<file path="src/rtl/alu_share_arbiter.sv">
// alu_share_arbiter: round-robin sharing of one ALU between two valid/ready requesters
module alu_share_arbiter #(
    parameter int                    DATA_WIDTH = 32,
    parameter int                    CTRL_WIDTH = 6,
    parameter logic [CTRL_WIDTH-1:0] IDLE_CTRL  = '0
) (
    input  logic                  clock,
    input  logic                  reset,
    input  logic                  req0_valid,
    output logic                  req0_ready,
    input  logic [CTRL_WIDTH-1:0] req0_ctrl,
    input  logic [DATA_WIDTH-1:0] req0_a,
    input  logic [DATA_WIDTH-1:0] req0_b,
    input  logic                  req0_branch_op,
    output logic                  rsp0_valid,
    input  logic                  rsp0_ready,
    output logic [DATA_WIDTH-1:0] rsp0_result,
    output logic                  rsp0_branch,
    input  logic                  req1_valid,
    output logic                  req1_ready,
    input  logic [CTRL_WIDTH-1:0] req1_ctrl,
    input  logic [DATA_WIDTH-1:0] req1_a,
    input  logic [DATA_WIDTH-1:0] req1_b,
    input  logic                  req1_branch_op,
    output logic                  rsp1_valid,
    input  logic                  rsp1_ready,
    output logic [DATA_WIDTH-1:0] rsp1_result,
    output logic                  rsp1_branch,
    output logic [CTRL_WIDTH-1:0] alu_control,
    output logic [DATA_WIDTH-1:0] alu_operand_A,
    output logic [DATA_WIDTH-1:0] alu_operand_B,
    output logic                  alu_branch_op,
    input  logic [DATA_WIDTH-1:0] alu_result,
    input  logic                  alu_branch,
    output logic                  busy
);
    typedef enum logic [1:0] {IDLE, ISSUE, RESP} state_t;
    state_t state, state_nx;
    logic   rr, owner, accept, rsp_take;

    // grant, handshake and next-state decode; rr=1 favours port 1 when both request
    always_comb begin
        req0_ready = (state == IDLE) & req0_valid & (~req1_valid | ~rr);
        req1_ready = (state == IDLE) & req1_valid & (~req0_valid | rr);
        accept     = req0_ready | req1_ready;
        rsp_take   = owner ? rsp1_ready : rsp0_ready;
        busy       = state != IDLE;
        state_nx   = state;
        case (state)
            IDLE:    state_nx = accept ? ISSUE : IDLE;
            ISSUE:   state_nx = RESP;
            RESP:    state_nx = rsp_take ? IDLE : RESP;
            default: state_nx = IDLE;
        endcase
    end

    // state register
    always_ff @(posedge clock or negedge reset) begin
        if (!reset) state <= IDLE;
        else        state <= state_nx;
    end

    // operand latches double as the ALU drive; response registers held until consumed
    always_ff @(posedge clock or negedge reset) begin
        if (!reset) begin
            rr            <= 1'b0;
            owner         <= 1'b0;
            alu_control   <= IDLE_CTRL;
            alu_operand_A <= '0;
            alu_operand_B <= '0;
            alu_branch_op <= 1'b0;
            rsp0_valid    <= 1'b0;
            rsp0_result   <= '0;
            rsp0_branch   <= 1'b0;
            rsp1_valid    <= 1'b0;
            rsp1_result   <= '0;
            rsp1_branch   <= 1'b0;
        end else begin
            if (accept) begin
                owner         <= req1_ready;
                alu_control   <= req1_ready ? req1_ctrl : req0_ctrl;
                alu_operand_A <= req1_ready ? req1_a : req0_a;
                alu_operand_B <= req1_ready ? req1_b : req0_b;
                alu_branch_op <= req1_ready ? req1_branch_op : req0_branch_op;
            end
            if (state == ISSUE) begin
                rr            <= ~owner;
                alu_control   <= IDLE_CTRL;
                alu_operand_A <= '0;
                alu_operand_B <= '0;
                alu_branch_op <= 1'b0;
                if (owner) begin
                    rsp1_valid  <= 1'b1;
                    rsp1_result <= alu_result;
                    rsp1_branch <= alu_branch;
                end else begin
                    rsp0_valid  <= 1'b1;
                    rsp0_result <= alu_result;
                    rsp0_branch <= alu_branch;
                end
            end
            if (state == RESP && rsp_take) begin
                rsp0_valid <= 1'b0;
                rsp1_valid <= 1'b0;
            end
        end
    end
endmodule
</file>
<file path="config.mk">
export PLATFORM = ihp-sg13g2
export DESIGN_NAME = alu_share_arbiter
export DESIGN_NICKNAME = d
export VERILOG_FILES = /design/src/rtl/alu_share_arbiter.sv
export SDC_FILE = /design/constraint.sdc
export NUM_CORES = 1
export LEC_CHECK = 0
export BUFFER_PORTS_ARGS = -buffer_cell sg13g2_buf_2
export CAP_MARGIN = 5
export CORE_ASPECT_RATIO = 1.5
export CORE_UTILIZATION = 46
export DETAILED_ROUTE_END_ITERATION = 16
export PLACE_DENSITY = 0.76
export SLEW_MARGIN = 10
export SYNTH_ARGS = -nofsm -noshare
export SYNTH_HDL_FRONTEND = slang
export SYNTH_SLANG_ARGS = --single-unit
</file>
<file path="constraint.sdc">
create_clock -name clock -period 1.5 [get_ports clock]
set_clock_uncertainty 0.1 [all_clocks]
set_input_delay 0.3 -clock clock [delete_from_list [all_inputs] [get_ports clock]]
set_output_delay 0.3 -clock clock [all_outputs]
set_load 0.005 [all_outputs]
</file>
<file path="ihp-sg13g2_excerpts/config.mk">
# Excerpt of ihp-sg13g2/config.mk
# A value set with ?= is a default, which the design's own settings replace.
export DONT_USE_CELLS += \
sg13g2_lgcp_1 \
sg13g2_sighold \
sg13g2_slgcp_1 \
sg13g2_dfrbp_2
export MIN_ROUTING_LAYER    ?= Metal2
export MAX_ROUTING_LAYER    ?= Metal5
</file>
<file path="ihp-sg13g2_excerpts/tech.lef">
# Excerpt of ihp-sg13g2/lef/sg13g2_tech.lef
LAYER Metal1
  TYPE ROUTING ;
  DIRECTION HORIZONTAL ;
  PITCH 0.42 ;
  WIDTH 0.16 ;
END Metal1
LAYER Metal2
  TYPE ROUTING ;
  DIRECTION VERTICAL ;
  PITCH 0.48 ;
  WIDTH 0.20 ;
END Metal2
LAYER Metal3
  TYPE ROUTING ;
  DIRECTION HORIZONTAL ;
  PITCH 0.42 ;
  WIDTH 0.20 ;
END Metal3
LAYER Metal4
  TYPE ROUTING ;
  DIRECTION VERTICAL ;
  PITCH 0.48 ;
  WIDTH 0.20 ;
END Metal4
LAYER Metal5
  TYPE ROUTING ;
  DIRECTION HORIZONTAL ;
  PITCH 0.42 ;
  WIDTH 0.20 ;
END Metal5
# Excerpt of ihp-sg13g2/lef/sg13g2_stdcell.lef
SITE CoreSite
  CLASS CORE ;
  SIZE 0.48 BY 3.78 ;
END CoreSite
</file>
<file path="ihp-sg13g2_excerpts/setRC.tcl">
# Excerpt of ihp-sg13g2/setRC.tcl
# Resistance in kohm and capacitance in pF, per um of wire. Final timing uses extracted values instead.
set_layer_rc -layer Metal2 -resistance 2.53519E-03 -capacitance 1.69121E-04
set_layer_rc -layer Metal3 -resistance 1.54329E-03 -capacitance 1.82832E-04
set_layer_rc -layer Metal4 -resistance 6.31424E-04 -capacitance 1.66454E-04
set_layer_rc -layer Metal5 -resistance 6.84051E-04 -capacitance 8.57431E-05
set_wire_rc -signal -resistance 2.07259E-03 -capacitance 1.73072E-04
set_wire_rc -clock -resistance 2.48603E-03 -capacitance 1.44812E-04
</file>
<file path="ihp-sg13g2_excerpts/cells.lib">
/* Excerpt of the cell library that the flow read, with its values unchanged. Cells: for some kinds
   of gate, the type with the most instances after synthesis. It also covers part of the worst setup
   path after synthesis. Delay tables are given for some arcs of that path, cut to the rows and
   columns near its slews and loads. The other tables are samples, cut to their first index points.
   Everything else is left out. */
/* ihp-sg13g2/lib/sg13g2_stdcell_typ_1p20V_25C.lib */
library (sg13g2_stdcell_typ_1p20V_25C) {
  delay_model : table_lookup;
  capacitive_load_unit (1,pf);
  leakage_power_unit : "1pW";
  time_unit : "1ns";
  voltage_unit : "1V";
  input_threshold_pct_fall : 50;
  input_threshold_pct_rise : 50;
  nom_temperature : 25;
  nom_voltage : 1.2;
  output_threshold_pct_fall : 50;
  output_threshold_pct_rise : 50;
  slew_lower_threshold_pct_fall : 20;
  slew_lower_threshold_pct_rise : 20;
  slew_upper_threshold_pct_fall : 80;
  slew_upper_threshold_pct_rise : 80;
  operating_conditions (sg13g2_stdcell_typ_1p20V_25C) {
    process : 1;
    temperature : 25;
    voltage : 1.2;
  }
  lu_table_template (TIMING_DELAY_7x7ds1) {
    variable_1 : input_net_transition;
    variable_2 : total_output_net_capacitance;
  }
  power_lut_template (passive_POWER_7x1ds1) {
    variable_1 : input_transition_time;
  }
  cell (sg13g2_buf_1) {
    area : 7.2576;
    pin (X) {
      direction : "output";
      function : "A";
      max_capacitance : 0.3;
      timing () {
        related_pin : "A";
        timing_sense : positive_unate;
        timing_type : combinational;
        cell_rise (TIMING_DELAY_7x7ds1) {
          index_1 ("0.0186, 0.0966, 0.174");
          index_2 ("0.0234, 0.039");
          values ( \
            "0.115315, 0.158891", \
            "0.149228, 0.192875", \
            "0.170779, 0.214343" \
          );
        }
      }
    }
    pin (A) {
      direction : "input";
      capacitance : 0.00226339;
      rise_capacitance : 0.00229273;
      fall_capacitance : 0.00223405;
    }
  }
  cell (sg13g2_buf_4) {
    area : 14.5152;
    pin (X) {
      direction : "output";
      function : "A";
      max_capacitance : 1.2;
      timing () {
        related_pin : "A";
        timing_sense : positive_unate;
        timing_type : combinational;
        cell_rise (TIMING_DELAY_7x7ds1) {
          index_1 ("0.0186, 0.0966, 0.174");
          index_2 ("0.001, 0.0936, 0.156");
          values ( \
            "0.0708627, 0.146472, 0.190494", \
            "0.112562, 0.189354, 0.233147", \
            "0.142069, 0.221334, 0.264958" \
          );
        }
      }
    }
    pin (A) {
      direction : "input";
      capacitance : 0.00370215;
      rise_capacitance : 0.0038592;
      fall_capacitance : 0.00354511;
    }
  }
  cell (sg13g2_dfrbpq_1) {
    area : 48.9888;
    cell_leakage_power : 510.516;
    pin (Q) {
      direction : "output";
      function : "IQ";
      max_capacitance : 0.3;
    }
    pin (CLK) {
      direction : "input";
      capacitance : 0.00276968;
      rise_capacitance : 0.00296935;
      fall_capacitance : 0.00253673;
      internal_power () {
        rise_power (passive_POWER_7x1ds1) {
          index_1 ("0.0186, 0.0966, 0.174");
          values ( \
            "0.0110468, 0.0106605, 0.0106869" \
          );
        }
      }
    }
    pin (D) {
      direction : "input";
      capacitance : 0.00141962;
      rise_capacitance : 0.00140953;
      fall_capacitance : 0.00142972;
    }
    pin (RESET_B) {
      direction : "input";
      capacitance : 0.00508666;
      rise_capacitance : 0.00509659;
      fall_capacitance : 0.00507838;
    }
    ff (IQ,IQN) {
      clear : "RESET_B'";
      clocked_on : "CLK";
      next_state : "D";
    }
  }
  cell (sg13g2_mux2_1) {
    area : 18.144;
    cell_leakage_power : 246.339;
    pin (X) {
      direction : "output";
      function : "(!S*A0)+(S*A1)";
      max_capacitance : 0.3;
    }
    pin (A0) {
      direction : "input";
      capacitance : 0.00278055;
      rise_capacitance : 0.00282301;
      fall_capacitance : 0.00273808;
    }
    pin (A1) {
      direction : "input";
      capacitance : 0.00288461;
      rise_capacitance : 0.0029269;
      fall_capacitance : 0.00284232;
    }
    pin (S) {
      direction : "input";
      capacitance : 0.00505031;
      rise_capacitance : 0.00509659;
      fall_capacitance : 0.00500403;
    }
  }
  cell (sg13g2_nand2_1) {
    area : 7.2576;
    pin (Y) {
      direction : "output";
      function : "!(A*B)";
      max_capacitance : 0.3;
      timing () {
        related_pin : "A";
        timing_sense : negative_unate;
        timing_type : combinational;
        cell_rise (TIMING_DELAY_7x7ds1) {
          index_1 ("0.0186, 0.0966");
          index_2 ("0.001, 0.0234");
          values ( \
            "0.022718, 0.0868603", \
            "0.0437056, 0.129513" \
          );
        }
      }
    }
    pin (A) {
      direction : "input";
      capacitance : 0.00288593;
      rise_capacitance : 0.00292764;
      fall_capacitance : 0.00284422;
    }
    pin (B) {
      direction : "input";
      capacitance : 0.00297812;
      rise_capacitance : 0.00309603;
      fall_capacitance : 0.0028602;
    }
  }
  cell (sg13g2_nand4_1) {
    area : 10.8864;
    cell_leakage_power : 91.5718;
    pin (Y) {
      direction : "output";
      function : "!(A*B*C*D)";
      max_capacitance : 0.3;
    }
    pin (A) {
      direction : "input";
      capacitance : 0.00287103;
      rise_capacitance : 0.00290247;
      fall_capacitance : 0.00283958;
    }
    pin (B) {
      direction : "input";
      capacitance : 0.00301034;
      rise_capacitance : 0.00310698;
      fall_capacitance : 0.00291369;
    }
    pin (C) {
      direction : "input";
      capacitance : 0.00302907;
      rise_capacitance : 0.00313842;
      fall_capacitance : 0.00291972;
    }
    pin (D) {
      direction : "input";
      capacitance : 0.00299934;
      rise_capacitance : 0.00312127;
      fall_capacitance : 0.00287742;
    }
  }
  cell (sg13g2_nor2b_1) {
    area : 9.072;
    pin (Y) {
      direction : "output";
      function : "!(A+!B_N)";
      max_capacitance : 0.3;
      timing () {
        related_pin : "B_N";
        timing_sense : positive_unate;
        timing_type : combinational;
        cell_rise (TIMING_DELAY_7x7ds1) {
          index_1 ("0.0186, 0.0966, 0.174");
          index_2 ("0.001, 0.0234");
          values ( \
            "0.0718906, 0.203199", \
            "0.105429, 0.236985", \
            "0.126989, 0.258726" \
          );
        }
      }
    }
    pin (A) {
      direction : "input";
      capacitance : 0.00292348;
      rise_capacitance : 0.00299738;
      fall_capacitance : 0.00284958;
    }
    pin (B_N) {
      direction : "input";
      capacitance : 0.00226593;
      rise_capacitance : 0.00229613;
      fall_capacitance : 0.00223574;
    }
  }
  cell (sg13g2_o21ai_1) {
    area : 9.072;
    cell_leakage_power : 126.64;
    pin (Y) {
      direction : "output";
      function : "!((A1+A2)*B1)";
      max_capacitance : 0.3;
    }
    pin (A1) {
      direction : "input";
      capacitance : 0.00337155;
      rise_capacitance : 0.00346418;
      fall_capacitance : 0.00327892;
    }
    pin (A2) {
      direction : "input";
      capacitance : 0.0033406;
      rise_capacitance : 0.00352754;
      fall_capacitance : 0.00315366;
    }
    pin (B1) {
      direction : "input";
      capacitance : 0.00320963;
      rise_capacitance : 0.00329962;
      fall_capacitance : 0.00311964;
    }
  }
}
</file>
* Use of the excerpt's cells after synthesis
** Cells by type
- dfrbpq_1 :: count 143, total area 7005.4 µm²
- nand4_1 :: count 142, total area 1545.9 µm²
- o21ai_1 :: count 73, total area 662.3 µm²
- mux2_1 :: count 67, total area 1215.6 µm²
- buf_1 :: count 22, total area 159.7 µm²
- buf_4 :: count 7, total area 101.6 µm²
- nand2_1 :: count 2, total area 14.5 µm²
- nor2b_1 :: count 1, total area 9.1 µm²
- types not in the excerpt (14) :: count 139, total area 1683.8 µm²
- total :: count 596, total area 12397.8 µm²

* Worst setup path after synthesis, arc by arc
Ideal clock, no wire load.
** Launch
- Path type :: input to output
- Input arrival :: 0.3000 ns
** Arc by arc
- nand2_1 :: arc A to Y, edges fall to rise, input transition 0.0000 ns, fanout 1, output load 0.0039 pF, cell delay 0.0252 ns
- buf_4 :: arc A to X, edges rise to rise, input transition 0.0323 ns, fanout 9, output load 0.0223 pF, cell delay 0.0956 ns
- buf_1 :: arc A to X, edges rise to rise, input transition 0.0398 ns, fanout 10, output load 0.0304 pF, cell delay 0.1441 ns
- nor2b_1 :: arc B_N to Y, edges rise to rise, input transition 0.1319 ns, fanout 1, output load 0.0050 pF, cell delay 0.1388 ns
** End of the path
- Data arrival time :: 0.7037 ns
- Data required time :: 1.1000 ns
- Path slack :: 0.3963 ns

==> implementation parameters <==
Parameter                              Value

Global route
  Initial antenna violation count    0
  Maximum number of pins on one net before global-route repair    17
  Overflow after GRT    0
  Number of global-route vias before repair    6967
  Wire length of the first global-routing pass    52.9 mm
  Total GRT Usage    0.119

Floorplanning
  Die Area    0.0399 mm2
  Width of the die    169 um
  Core Box Area    0.0262 mm2
  Std-Cell Rows    52
  Die span in y    236 um
  Effective utilization at floorplan    0.473
  Number of well-tap cells placed    0
  Top Ports    323

Critical path
  Launch point of the worst reg-to-reg path    state[0]
  Highest cell delay on the worst timing path    220 ps
  Worst-path maximum fanout    8
  WP data arrival    1020 ps
  Worst path bufs/invs    1
  Crit. Startpoint    state[0]
  Slowest cell on the critical path    dfrbpq_2
  Type of element launching the critical path    flip-flop
  Category of the most critical setup path    reg -> out
  Cell-by-cell listing of the critical path    nor2_2 > nand2_1 > nor2b_1 > buf_2
  Type of destination of the critical path    output port
  Cell class contributing the biggest share of worst-path delay    simple AND/OR/NAND/NOR gates
  Crit path required time    1100 ps

Synth
  Area share of the leading cell type in the synthesized netlist    0.565
  Net count after synthesis    777
  Netlist cell types    22
  Mapped Cells    596
  Post-synthesis sequential area ratio    0.565
  Number of synthesized register bits    143
  Cell area after technology mapping    0.0124 mm2
  Synthesized area per cell    20.8 um2
  Syn. warnings    1
  Post-synth top area cell    dfrbpq_1
  Largest cells by area after synthesis    dfrbpq_1 (57%), nand4_1 (12%), mux2_1 (9.8%), o21ai_1 (5.3%), nand3_1 (5.2%)

Status
  Status    complete, but fails checks
  Violations in the final reports    max-fanout violations

STA
  Number of max-slew violations in the final report    0
  Transition at the pin with the smallest max-transition slack    332 ps
  Pins over their fanout limit    1
  Maximum frequency from static timing analysis    707 MHz
  Setup repair after global routing missed its margin    true
  Total Negative Setup Slacks    0 ps
  Hold slack final    27.8 ps
  Number of endpoints failing setup at the final stage    0
  Clock period minus final worst setup slack    1420 ps
  Final Hold Vio Count    0
  Final worst path period share    0.944
  Max-slew headroom at the worst pin    0.868

Place
  IO Port Bufs    322
  Routability-driven placement congestion ratio    0.654
  HPWL Detailed    28.1 mm

Finish
  Number of inserted filler cells in the final layout    1230
  Area taken by flip-flops and latches    0.00701 mm2
  Area growth syn-to-layout    38.3%
  Nets    1219
  Count of inserted antenna diode cells    0
  Ratio of cells with drive above 1 in the final layout    0.393
  Area taken by multi-input logic gates    0.00429 mm2

Min path
  Hold WC Path Type    in -> reg
  Worst hold path startpoint    req1_b[18]

Drt
  Routed WL    36.0 mm
  Number of routed nets with antenna violations    0
  DRC violation count after routing    0
  Average routed wire per standard cell    34.3 um
  Total via count in the routed design    6603
  DRC violation total after the first TritonRoute iteration    482
  Pre-Repair DR Iteration Count    5
  Vias per inst    6.28

Clocking
  Clk pin slew, worst setup/hold paths    30 ps
  Clock tree root buffer cell    buf_8
  Number of buffers added by the clock tree synthesis step    49
  CTS H-Tree Depth    5
  Skew-Pair Late Insertion Delay    360 ps
  CTS tree    built
  CTS Sinks    143
  Max Buffers Root-to-Sink    3

Job
  Max-cap violations    0

Power and ir drop
  Part of the power in registers    0.463
  Relative contribution of combinational cells to total power    0.278
  Worst supply voltage drop on vdd    0.0102 V
  Lkg Pwr    719 nW
  Power density cells    1040 mW/mm2
  Psw    0.00453 W
  Switch share    0.255
  Part of the power in the clock network    0.259
  Cell Int Power    0.0132 W
[registers in the layout, summed over array words and instances, names as in the netlist]
name           count
rsp1_branch        1
rsp0_branch        1
alu_branch_op      1
rsp1_result       32
alu_operand_A     32
alu_control        6
state              2
rr                 1
rsp0_valid         1
rsp0_result       32
alu_operand_B     32
rsp1_valid         1
owner              1
[placed cells by master, fill, tap and decap left out, types with 2 or more instances in the layout]
cell        n
nor2_1      2
a21o_1      3
nand2_1     2
mux2_1     67
dfrbpq_2    2
o21ai_1    73
nand2b_1    5
buf_2     342
buf_1     109
inv_1      18
buf_16     16
buf_8      47
a21oi_1     3
nand3_1    71
nand4_1   142
dfrbpq_1  141
nor2_2      2
[repair_timing]
item                                    4_1_cts  5_1_grt
endpoints found under the setup margin        3        9
setup buffers                                 1        0
hold buffers                                  0        0
pin swaps                                     1        1
gates resized for setup                       0        2
hold endpoints to repair                      0        0
[path summary, 6_finish.rpt]
check,endpoint,slack [ps],cells after the start
setup / recovery,req0_ready,80,4
hold / removal,alu_operand_B[18],30,3
setup reg to reg,alu_operand_A[7],130,6
hold reg to reg,rsp1_result[0],210,1
max in group asynchronous,rsp1_result[3],790,4
min in group asynchronous,alu_operand_A[17],110,1
[metal layers]
| layer | routed length [um] | up-vias | GRT usage |
|---|---|---|---|
| Metal2 | 16900 | 3095 | 0.280 |
| Metal1 | - | 3283 | - |
| Metal4 | 1190 | 2 | 0.00218 |
| Metal3 | 17900 | 223 | 0.203 |
| Metal5 | 81 | - | 0.000894 |
[cell usage after synthesis (all sizes together)]
library cell	instances
a21oi	3
buf	75
dfrbpq	143
mux2	67
nor2b	2
and3	1
inv	3
a21o	3
nand3	71
nand2	3
nor3	1
nand4	142
nand2b	5
o21ai	73
nor2	4
[tightest hold or removal path, delay by kind of cell]
family        cells  cell delay, ps
buf+inv           1              60
simple gates      2              90
[final cells by class]
class / count / area share
timing repair buffer: 466 / 0.247
multi-input combinational: 375 / 0.250
clock inverter: 15 / 0.00476
inverter: 3 / 0.000953
clock buffer: 49 / 0.0878
sequential: 143 / 0.409
[logic make-up after synthesis]
kind of cell / count (synthesis) / share of synthesized area
buf+inv: 78 / 0.0888
flops: 143 / 0.565
simple gates: 229 / 0.189
mux: 67 / 0.0981
compound gates: 79 / 0.0587
[through the flow]
stage	setup slack [ps]	total power (W)	utilization	cell area, um2	std cells
5_1_grt	-0.480	0.0185	0.654	17100	1051
3_5_place_dp	36.4	0.0130	0.593	15500	986
2_1_floorplan	396	0.0111	-	12400	596
6_report	84.7	0.0178	0.654	17100	1051
3_3_place_gp	156	0.0129	0.592	15500	985
4_1_cts	23.5	0.0178	0.653	17100	1051
[power groups by stage]
stage / registers [W] / clock network (W) / logic, W
4_1_cts: 0.00822 / 0.00462 / 0.00491
2_1_floorplan: 0.00808 / 0 / 0.00303
6_report: 0.00823 / 0.00461 / 0.00495
3_5_place_dp: 0.00821 / 0 / 0.00482
5_1_grt: 0.00834 / 0.00482 / 0.00533
3_3_place_gp: 0.00818 / 0 / 0.00475
Power figures use the tool's default switching activity.
